--- src/rtl/sub_serial.sv ---
// Bit-serial subtractor: loads a/b on start, emits a-b LSB first over WIDTH clocks.
// Optional signed-overflow output enabled by defining SUB_SERIAL_OVF_EN.
module sub_serial #(
    parameter int unsigned WIDTH = 8
) (
    input  logic             clk,
    input  logic             rst_n,
    input  logic             en,
    input  logic [WIDTH-1:0] a,
    input  logic [WIDTH-1:0] b,
    output logic [WIDTH-1:0] out,
    output logic             busy,
    output logic             done,
`ifdef SUB_SERIAL_OVF_EN
    output logic             ovf,
`endif
    output logic             borrow_out
);

    localparam int unsigned CW = $clog2(WIDTH);
    localparam logic [CW-1:0] LAST = CW'(WIDTH - 1);

    typedef enum logic [1:0] {
        IDLE = 2'd0,
        SUB  = 2'd1,
        DONE = 2'd2
    } state_t;

    state_t r_state;
    state_t w_next;

    logic [WIDTH-1:0] r_a;
    logic [WIDTH-1:0] r_b;
    logic [WIDTH-1:0] r_out;
    logic             r_borrow;
    logic [CW-1:0]    r_count;

    logic w_start;
    logic w_step;
    logic w_diff;
    logic w_borrow_nx;

    always_ff @(posedge clk or negedge rst_n) begin
        if (!rst_n) begin
            r_state <= IDLE;
        end else begin
            r_state <= w_next;
        end
    end

    // Unused encoding 3 falls through to default and recovers to IDLE.
    always_comb begin
        w_next = IDLE;
        case (r_state)
            IDLE:    w_next = en ? SUB : IDLE;
            SUB:     w_next = (r_count == LAST) ? DONE : SUB;
            DONE:    w_next = en ? DONE : IDLE;
            default: w_next = IDLE;
        endcase
    end

    assign w_start     = (r_state == IDLE) && en;
    assign w_step      = (r_state == SUB);
    assign w_diff      = r_a[0] ^ r_b[0] ^ r_borrow;
    assign w_borrow_nx = (~r_a[0] & r_b[0]) | (~r_a[0] & r_borrow) | (r_b[0] & r_borrow);

    always_ff @(posedge clk or negedge rst_n) begin
        if (!rst_n) begin
            r_a      <= '0;
            r_b      <= '0;
            r_out    <= '0;
            r_borrow <= 1'b0;
            r_count  <= '0;
        end else if (w_start) begin
            r_a      <= a;
            r_b      <= b;
            r_out    <= '0;
            r_borrow <= 1'b0;
            r_count  <= '0;
        end else if (w_step) begin
            r_a      <= r_a >> 1;
            r_b      <= r_b >> 1;
            r_out    <= {w_diff, r_out[WIDTH-1:1]};
            r_borrow <= w_borrow_nx;
            r_count  <= r_count + CW'(1);
        end
    end

    assign out        = r_out;
    assign busy       = (r_state == SUB);
    assign done       = (r_state == DONE);
    assign borrow_out = done & r_borrow;

`ifdef SUB_SERIAL_OVF_EN
    logic r_a_msb;
    logic r_b_msb;

    // Operand MSBs are kept separately since r_a/r_b are shifted away during SUB.
    always_ff @(posedge clk or negedge rst_n) begin
        if (!rst_n) begin
            r_a_msb <= 1'b0;
            r_b_msb <= 1'b0;
        end else if (w_start) begin
            r_a_msb <= a[WIDTH-1];
            r_b_msb <= b[WIDTH-1];
        end
    end

    assign ovf = done && (r_a_msb != r_b_msb) && (r_out[WIDTH-1] != r_a_msb);
`endif

endmodule
--- config.mk ---
export PLATFORM = asap7
export DESIGN_NAME = sub_serial
export DESIGN_NICKNAME = d
export VERILOG_FILES = /design/src/rtl/sub_serial.sv
export SDC_FILE = /design/constraint.sdc
export NUM_CORES = 1
export LEC_CHECK = 0
export BUFFER_PORTS_ARGS = -buffer_cell BUFx2_ASAP7_75t_R
export CAP_MARGIN = 20
export CORE_ASPECT_RATIO = 0.5
export CORE_MARGIN = 0.75
export CORE_UTILIZATION = 26
export CORNER = TC
export CTS_BUF_LIST = BUFx4_ASAP7_75t_R
export DETAILED_ROUTE_END_ITERATION = 10
export GPL_TIMING_DRIVEN = 0
export PLACE_DENSITY = 0.53
export SYNTH_ARGS = -nofsm -noshare
export SYNTH_HDL_FRONTEND = slang
export SYNTH_SLANG_ARGS = --single-unit
--- constraint.sdc ---
# times in ps, capacitances in fF
create_clock -name clk -period 410 [get_ports clk]
set_clock_uncertainty 5 [all_clocks]
set_input_delay 20.5 -clock clk [delete_from_list [all_inputs] [get_ports clk]]
set_output_delay 20.5 -clock clk [all_outputs]
set_load 3 [all_outputs]
Word-level counts from Yosys, hierarchy flattened
Cells that the tools add are included.
{"block": "word_totals", "ff_bits": 30, "output_inout_bits": 11, "input_bits": 19, "elab_cells": 36}
{"block": "op_classes", "mux": 14, "bitwise_logic": 9, "reduce_logical": 3, "n_addsub": 1, "n_eq_ne": 3}
{"cell": "two-way mux 8 bit", "n": 6}
{"cell": "two-way mux 3 bit", "n": 2}
{"cell": "case mux 2 bit (3 select lines)", "n": 1}
{"cell": "bitwise AND 1 bit", "n": 4}
{"cell": "two-way mux 2 bit", "n": 2}
{"cell": "adder 3 x 1 -> 3 bit (second input constant)", "n": 1}
{"cell": "equality test 3 bit (second input constant)", "n": 1}
{"cell": "two-way mux 1 bit", "n": 3}
{"cell": "equality test 2 x 1 -> 1 bit (second input constant)", "n": 1}
{"cell": "equality test 2 bit (second input constant)", "n": 1}
{"cell": "logical NOT 2 bit", "n": 1}
{"cell": "bitwise OR 1 bit", "n": 2}
{"cell": "nonzero test 2 bit", "n": 1}
{"cell": "XOR 1 bit", "n": 2}
{"cell": "logical AND 1 bit", "n": 1}
{"cell": "inverter 1 bit", "n": 1}

Longest topological paths before layout
Gate-level depths: netlist of run 1.
{"block": "logic_depth", "word_depth": 6, "ltp_mapped": 7, "mapped_depth_nobuf": 5}

Worst setup path after synthesis of run 1
No wires, ideal clock.
{"block": "synth_path", "path_type": "register -> register", "from": "register r_state[0]", "to": "register r_b[6]", "arrival_ps": 194.3, "n_path_buf": 2, "slack_ps": 202.3, "path_stages_with_launch": 8, "t_required_ps": 396.6, "setup_time_ps": 8.4, "synth_period_minus_slack_ps": 207.7, "path_cell_list": "DFFASRHQNx1 -> BUFx12f -> INVx6 -> NAND2x2 -> INVx4 -> BUFx12f -> AO22x1 -> AO21x2"}
{"block": "synth_between", "word_cells_on_any_way": 5, "cone_classes": "eq/ne (1); mux (1); reduce/logical (3)"}
{"element": "start: declaration", "line": "29", "rtl": "state_t r_state;"}
{"element": "start signal: assignment", "line": "47", "rtl": "r_state <= w_next;"}
{"element": "equality test 2 x 1 -> 1 bit"}
{"element": "via busy", "line": "12", "rtl": "output logic busy,"}
{"element": "nonzero test 2 bit (no line)"}
{"element": "end signal: assignment", "line": "82", "rtl": "r_b <= r_b >> 1;"}
{"element": "end: declaration", "line": "33", "rtl": "logic [WIDTH-1:0] r_b;"}
The timed path passes the listed nets, and every way through them passes these cells.
A chain may end at the register's enable or synchronous reset.

Worst setup path after layout of run 1
{"block": "layout_path", "from": "register r_state[1]", "to": "output port borrow_out"}
{"block": "layout_between", "elab_chain_cells": 2}
{"element": "equality test 2 bit", "line": "91", "rtl": "assign done = (r_state == DONE);"}
{"element": "bitwise AND 1 bit", "line": "92", "rtl": "assign borrow_out = done & r_borrow;"}
{"element": "end: declaration", "line": "17", "rtl": "output logic borrow_out"}
No other way between the ends.

==> results.cfg, run 1 <==
[run_status]
status = complete, no violations

[job]
cap_violations = 0

[worst_setup_path]
crit_required_ps = 385
end_kind = output pin
critical_path.slowest_cell = DFFASRHQNx1
worstPathMaxFanout = 10
path_delay_family = buffers and inverters
worst_path_most_repeated_cell = BUFx2
regToRegStartpoint = r_state[0]
critPathKind = flop to output pin
critPathLaunchType = flop
crit_buf_inv = 4
startpoint = r_state[1]
critPathArrivalTime_ps = 239
slowest_delay_ps = 62
path_cells = BUFx6f > INVx3 > BUFx2 > AND3x1 > BUFx2

[drt]
wl_per_cell_um = 1.762
wl_m4_um = 27
drtPass1Iterations = 2
m3WireLength_um = 236
viasPerCell = 6.176
wl_m2_um = 198
totalWireLength_um = 481
ant_nets = 0
vias = 1686
drc = 0
drt_iter0_markers = 16

[pwr]
leakagePower_nw = 18.86
power_mw = 0.4394
ir_drop_v = 0.002409
powerDensity_nw_per_um2 = 14970

[synth]
syn_area_sq_um = 22.88
yosys.area.top_type = DFFASRHQNx1
ys_types = 27
synth-seq-area-share = 0.4971
synth_top_flop_cell = DFFASRHQNx1
ys_ff_latch = 30
yosysWarnings = 1
ys_top_cells_by_area = DFFASRHQNx1 50%, AO22x1 13%, AO32x1 4.6%
yosysTopAreaCellShare = 0.4971
synth_area_per_cell_sq_um = 0.1578
syn_inst = 145
synthArstFlopShare = 1.000
synthTopCellsByCount = 30 x DFFASRHQNx1, 23 x AO22x1, 23 x INVx1, 9 x AO32x1
yosysMostFrequentCell = DFFASRHQNx1

[timing]
finalHoldViolCount = 0
rsz0062_at_grt = false
maxSlewHeadroom = 0.6549
setup_viol_count_final = 0
finalSetupTns_ps = 0
drv_slew = 0
worst_slew_pin_slew_ps = 110.4
finalCriticalPeriod_ps = 264.6
min_period_over_period = 0.6453
fmax_ghz = 3.780
hold_ws_ps = 1.353

[floorplanning]
num_rows = 24
die_h_um = 8.133
dieArea_sq_um = 120.1
start_util = 0.2668
num_io_pins = 30
dieWidth_um = 14.77
core-area_sq_um = 85.73

[finish]
ff_latch_area_sq_um = 11.37
drive_above_1_share = 0.3733
multi_input_comb_area_sq_um = 8.908
diodes = 0
syn_to_final_growth_pct = 28.36
fillers = 417
stdcell_area_sq_um = 29.36
nNetsFinal = 243

[clock_tree]
clkTransAtPathRegs_ps = 21
cts_resized = 0
cts_root_buffer = BUFx4
cts_tree = built
htree_levels = 2
clock-sinks = 30
cts_buffers = 5
clock_latency_ps = 54
clock_path_buffers = 2

[global_routing]
grt_usage = 0.05239
grt_pass1_wl_um = 776
grt_pass1_vias = 1687
grt_overflow = 0
grt_max_degree = 25

[placement]
post_dp_cell_area_sq_um = 27.66
dp_hpwl_um = 333.7
place_congestion = 0.5466
port_buffers = 29

[worst_hold_path]
min_path_type = input pin to flop
worstHoldStart = b[6]
[placed cells by master (no fill, tap or decap), drive strengths merged]
master / synthesis / final
INV: 26 / 29
OA21: 4 / 4
DFFASRHQN: 30 / 30
OAI22: 2 / 2
OA211: 1 / 1
AND3: 2 / 2
OR4: 2 / 2
AOI22: 4 / 4
AO22: 24 / 24
XNOR2: 2 / 2
AO32: 9 / 9
NAND2: 3 / 3
NOR2: 4 / 4
AO21: 16 / 16
BUF: 11 / 59
TIEHI: 1 / 30
OAI21: 2 / 2
AND2: 2 / 2
[logic make-up (layout without fill, tap and decap cells)]
group,Yosys count,after routing,share of synthesized area
AOI/OAI and AO/OA,62,62,0.3219
xor gates and xnor gates,2,2,0.01402
buffers and inverters,37,88,0.1115
DFF,30,30,0.4971
other,1,30,0.001912
and+or+nand+nor,13,13,0.05354
[worst paths after layout]
| path | end | slack (ps) | depth (start not counted) |
|---|---|---|---|
| max in group asynchronous | r_b[5] | 322 | 4 |
| min in group asynchronous | r_a[0] | 7 | 3 |
| max reg2reg | r_count[1] | 191 | 7 |
| max | borrow_out | 145 | 5 |
| min | r_b[6] | 1 | 3 |
| min reg2reg | r_a[4] | 51 | 1 |
[flip-flops by register name, summed over array words and instances (netlist names)]
| register | count |
|---|---|
| r_borrow | 1 |
| r_state | 2 |
| r_b | 8 |
| r_a | 8 |
| r_count | 3 |
| out | 8 |
[report_power, final]
part | switching [mW] | internal, mW
logic | 0.116 | 0.116
clock network | 0.0307 | 0.0238
registers | 0.0199 | 0.133
total | 0.167 | 0.273
[what timing repair did]
action | in CTS | in global routing
hold buffers | 13 | 1
endpoints found under the setup margin | 0 | 0
setup buffers | 0 | 0
endpoints found under the hold margin | 41 | 1
[routing by layer]
metal	GRT usage	vias to the layer above	share of wire
M1	-	641	-
M2	0.1115	945	0.41
M3	0.1059	74	0.49
M4	0.01789	26	0.056
M5	0.01922	0	0.040
M6	0	0	0
M7	0	-	0
[tightest hold or removal path: stages]
cell and delay, ps:
BUFx2 15, AO22x1 19, AO21x2 23
[area by class of cell]
| type | instances | area share |
|---|---|---|
| Sequential cell | 30 | 0.3873 |
| Multi-Input combinational cell | 77 | 0.3034 |
| Timing Repair Buffer | 43 | 0.1068 |
| Tap cell | 48 | 0.04767 |
| Tie cell | 30 | 0.04469 |
| Inverter | 26 | 0.04369 |
| Buffer | 11 | 0.04320 |
| Clock buffer | 5 | 0.01738 |
| Clock inverter | 3 | 0.005958 |
[per-stage QoR]
stage | utilization | std cells | setup WS [ps]
2_1_floorplan | - | 174 | 202.3
3_3_place_gp | 0.3226 | 251 | 193.6
3_5_place_dp | 0.3226 | 251 | 192.7
4_1_cts | 0.3417 | 272 | 144.9
5_1_grt | 0.3425 | 273 | 135.0
6_report | 0.3425 | 273 | 145.4
Note: power is estimated with default switching activity, not from simulation.
==> inputs of run 2 (changes only) <==
PLACE_DENSITY = 0.54   (was 0.53)
clock period = 240 ps   (was 410 ps; I/O delays follow)
==> results.cfg, run 2 (synthesis results as in run 1) <==
[clock_tree]
clkTransAtPathRegs_ps = 20
cts_tree = built
htree_levels = 2
cts_root_buffer = BUFx4
clock_path_buffers = 2
clock_latency_ps = 54
cts_buffers = 5
clock-sinks = 30

[worst_setup_path]
startpoint = r_state[1]
critical_path.slowest_cell = DFFASRHQNx1
critPathArrivalTime_ps = 216
path_delay_family = buffers and inverters
crit_required_ps = 223
critPathKind = flop to output pin
path_cells = BUFx6f > INVx3 > AND3x1 > BUFx2
end_kind = output pin
critPathLaunchType = flop
worstPathMaxFanout = 15
slowest_delay_ps = 61
regToRegStartpoint = r_state[0]
crit_buf_inv = 3

[drt]
viasPerCell = 6.077
drc = 0
drtPass1Iterations = 3
vias = 1744
wl_per_cell_um = 1.627
totalWireLength_um = 467
drt_iter0_markers = 47
ant_nets = 0

[pwr]
power.share.combinational = 0.545
leakagePower_nw = 20.28
pwr-share-seq = 0.336
sw_frac_of_total = 0.3729
clock_power_share = 0.119
p_int_mw = 0.4839
ir_drop_v = 0.004013
p_sw_mw = 0.2878
powerDensity_nw_per_um2 = 25290

[timing]
setup_viol_count_final = 0
maxSlewHeadroom = 0.5772
drv_slew = 0
min_period_over_period = 0.9703
finalCriticalPeriod_ps = 232.9
fmax_ghz = 4.294
rsz0062_at_grt = true
finalHoldViolCount = 0
worst_slew_pin_slew_ps = 135.3

[global_routing]
grt_overflow = 0
grt_pass1_vias = 1793
grt_usage = 0.05201
grt_max_degree = 31
grt_pass1_wl_um = 787

[finish]
mostFrequentLayoutCells = 54 x BUFx2, 30 x DFFASRHQNx1, 30 x TIEHIx1
syn_to_final_growth_pct = 33.40
diodes = 0
final_common_cell = BUFx2
stdcell_area_sq_um = 30.52
final_core_util = 0.3560
nNetsFinal = 258
drive_above_1_share = 0.4142

[floorplanning]
num_io_pins = 30
core-area_sq_um = 85.73
dieArea_sq_um = 120.1
die_h_um = 8.133
dieWidth_um = 14.77
start_util = 0.2668
num_rows = 24

[placement]
place_congestion = 0.5214
port_buffers = 29
dp_hpwl_um = 327.3
post_dp_cell_area_sq_um = 27.66

[worst_hold_path]
min_path_type = input pin to asynchronous set/reset pin

[job]
cap_violations = 0

[run_status]
status = complete, no violations
-- run 2: changes by cell type in the layout (fill, tap and decap cells not counted), sizes merged --
cell / previous run / this run
INV: 29 / 28
BUF: 59 / 74
-- run 2: layout make-up --
cell class	instances	area (sq um)
plain buffers	9	0.9040
clock buffers	5	0.5103
clock inverters	2	0.1312
fillers	447	55.21
inverters	26	1.312
multi-input cells	77	8.967
flip-flops and latches	30	11.37
well taps	48	1.400
tie cells	30	1.312
repair buffers	60	4.607
-- run 2: final timing paths --
kind	end	slack [ps]	cells after the start
worst max-delay path	borrow_out	7	4
worst min-delay path	r_b[7]	2	3
worst max register to register	r_a[5]	8	7
worst min register to register	r_a[5]	52	1
max in group asynchronous	r_a[6]	194	3
min in group clk	r_a[3]	6	5
-- run 2: metrics by stage --
stage,setup TNS [ps],setup slack (ps),hold slack [ps],instances,power (mW)
floorplan,0,32.27,-14.16,174,0.5901
global placement,0,23.21,34.41,251,0.6536
detailed placement,0,21.31,34.26,251,0.6578
CTS,-8.561,-8.561,4.396,278,0.7578
global route,-5.629,-3.845,3.795,287,0.8072
finish,0,7.124,1.583,287,0.7717
-- run 2: metal layers --
metal  up-vias  GRT usage  part of all wire  wire length (um)
M5           0    0.01957             0.041                19
M1         670          -                 -                 -
M6           0          0                 0                 0
M4          29    0.02093             0.062                29
M2         975     0.1085              0.40               188
M3          70     0.1041              0.49               229
M7           -          0                 0                 0
-- run 2: power groups by stage --
| stage | registers (mW) | clock network (mW) | logic, mW |
|---|---|---|---|
| 2_1_floorplan | 0.261 | 0 | 0.330 |
| 3_3_place_gp | 0.264 | 0 | 0.390 |
| 3_5_place_dp | 0.264 | 0 | 0.393 |
| 4_1_cts | 0.260 | 0.0935 | 0.404 |
| 5_1_grt | 0.264 | 0.0989 | 0.444 |
| 6_report | 0.259 | 0.0919 | 0.420 |
-- run 2: repair_timing --
item,4_1_cts,5_1_grt
resized for setup,5,2
hold endpoints to repair,48,0
setup buffers,0,10
hold buffers,21,0
pin swaps,1,1
endpoints found under the setup margin,2,2
-- run 2: tightest hold or removal path, stage by stage --
cell and delay, ps:
BUFx2 13, BUFx2 16, BUFx2 59
==> inputs of run 3 (changes only) <==
ABC_CLOCK_PERIOD_IN_PS = 240   (was not set)
CORE_MARGIN = not set   (was 0.75)
HOLD_SLACK_MARGIN = 2.0   (was not set)
==> results.cfg, run 3 (synthesis results as in run 1) <==
[drt]
drtPass1Iterations = 4
drc = 0
wl_per_cell_um = 1.682
drt_iter0_markers = 51
ant_nets = 0
wl_m4_um = 37
viasPerCell = 6.157
wl_m2_um = 190
top_layer = M5
totalWireLength_um = 471
vias = 1724
m3WireLength_um = 218

[floorplanning]
num_io_pins = 30
num_rows = 24
die_h_um = 8.633
start_util = 0.2668
core-area_sq_um = 85.73
dieWidth_um = 15.27
dieArea_sq_um = 131.8

[worst_setup_path]
path_delay_family = buffers and inverters
slowest_delay_ps = 62
path_cells = BUFx12 > BUFx6f > AND2x2 > BUFx2
critPathKind = flop to output pin
critPathArrivalTime_ps = 215
crit_buf_inv = 3
crit_required_ps = 223
worstPathMaxFanout = 9
critPathLaunchType = flop
end_kind = output pin
critical_path.slowest_cell = DFFASRHQNx1
regToRegStartpoint = r_state[0]
startpoint = r_state[0]

[clock_tree]
cts_tree = built
cts_buffers = 5
clock_latency_ps = 53
clkTransAtPathRegs_ps = 20
clock-sinks = 30
clock_path_buffers = 2
cts_root_buffer = BUFx4
htree_levels = 2

[timing]
setup_viol_count_final = 0
finalHoldViolCount = 0
worst_slew_pin_slew_ps = 138.3
drv_slew = 0
fmax_ghz = 4.301
finalCriticalPeriod_ps = 232.5
rsz0062_at_grt = false
finalSetupTns_ps = 0
maxSlewHeadroom = 0.5680
min_period_over_period = 0.9687

[worst_hold_path]
min_path_type = input pin to asynchronous set/reset pin

[pwr]
powerDensity_nw_per_um2 = 25180
leakagePower_nw = 19.30
ir_drop_v = 0.004726

[placement]
place_congestion = 0.4898
dp_hpwl_um = 329.2
port_buffers = 29
place_inst = 251

[finish]
diodes = 0
drive_above_1_share = 0.3922
final_common_cell = BUFx2
mostFrequentLayoutCells = 55 x BUFx2, 30 x DFFASRHQNx1, 30 x TIEHIx1
syn_to_final_growth_pct = 30.59
layoutNonFillerInstCount = 280
nNetsFinal = 250

[global_routing]
grt_pass1_wl_um = 773
grt_max_degree = 31
grt_overflow = 0
grt_pass1_vias = 1651
grt_usage = 0.04595

[run_status]
status = complete, no violations

[job]
cap_violations = 0
-- run 3: final timing paths --
| check | endpoint | slack (ps) | cells after the start |
|---|---|---|---|
| worst max-delay path | done | 8 | 4 |
| worst min-delay path | r_b[7] | 3 | 3 |
| worst max register to register | out[7] | 12 | 5 |
| worst min register to register | r_a[5] | 52 | 1 |
| max in group asynchronous | out[1] | 194 | 3 |
| min in group clk | r_a[4] | 6 | 5 |
-- run 3: final cells by class --
cell class,instances,area [sq um]
Fill cell,423,55.86
Sequential cell,30,11.37
Multi-Input combinational cell,77,8.908
Timing Repair Buffer,52,3.922
Tap cell,48,1.400
Inverter,26,1.327
Tie cell,30,1.312
Buffer,9,0.9040
Clock buffer,6,0.6124
Clock inverter,2,0.1166
-- run 3: where the power goes --
| group | leakage, nW | total, mW | switching [mW] | internal, mW |
|---|---|---|---|---|
| Clock | 0.819 | 0.0982 | 0.0513 | 0.0470 |
| Sequential | 4.92 | 0.259 | 0.0329 | 0.227 |
| Combinational | 13.6 | 0.395 | 0.198 | 0.196 |
-- run 3: routing by layer --
metal / up-vias / track usage
M5: 0 / 0.01874
M6: 0 / 0
M3: 79 / 0.08134
M4: 23 / 0.01820
M2: 967 / 0.1079
M1: 655 / -
M7: - / 0
-- run 3: worst min-delay path: cells and delay by family --
family | cells | cell delay (ps)
buffers and inverters | 3 | 88
-- run 3: what timing repair did --
| item | CTS | global route |
|---|---|---|
| endpoints found under the setup margin | 2 | 2 |
| setup buffers | 2 | 0 |
| hold buffers | 21 | 0 |
| gates cloned | 0 | 0 |
| endpoints found under the hold margin | 48 | 0 |
| resized for setup | 2 | 3 |
| pin swaps | 1 | 1 |
-- run 3: through the flow --
step	utilization	area [sq um]	hold WS, ps	power [mW]	setup WS, ps
floorplan	-	24.14	-14.16	0.5901	32.27
global placement	0.3226	27.66	34.40	0.6541	23.11
detailed placement	0.3226	27.66	35.29	0.6568	21.92
CTS	0.3507	30.06	5.044	0.7687	2.429
global route	0.3485	29.87	4.337	0.7839	1.685
finish	0.3485	29.87	3.100	0.7524	7.516
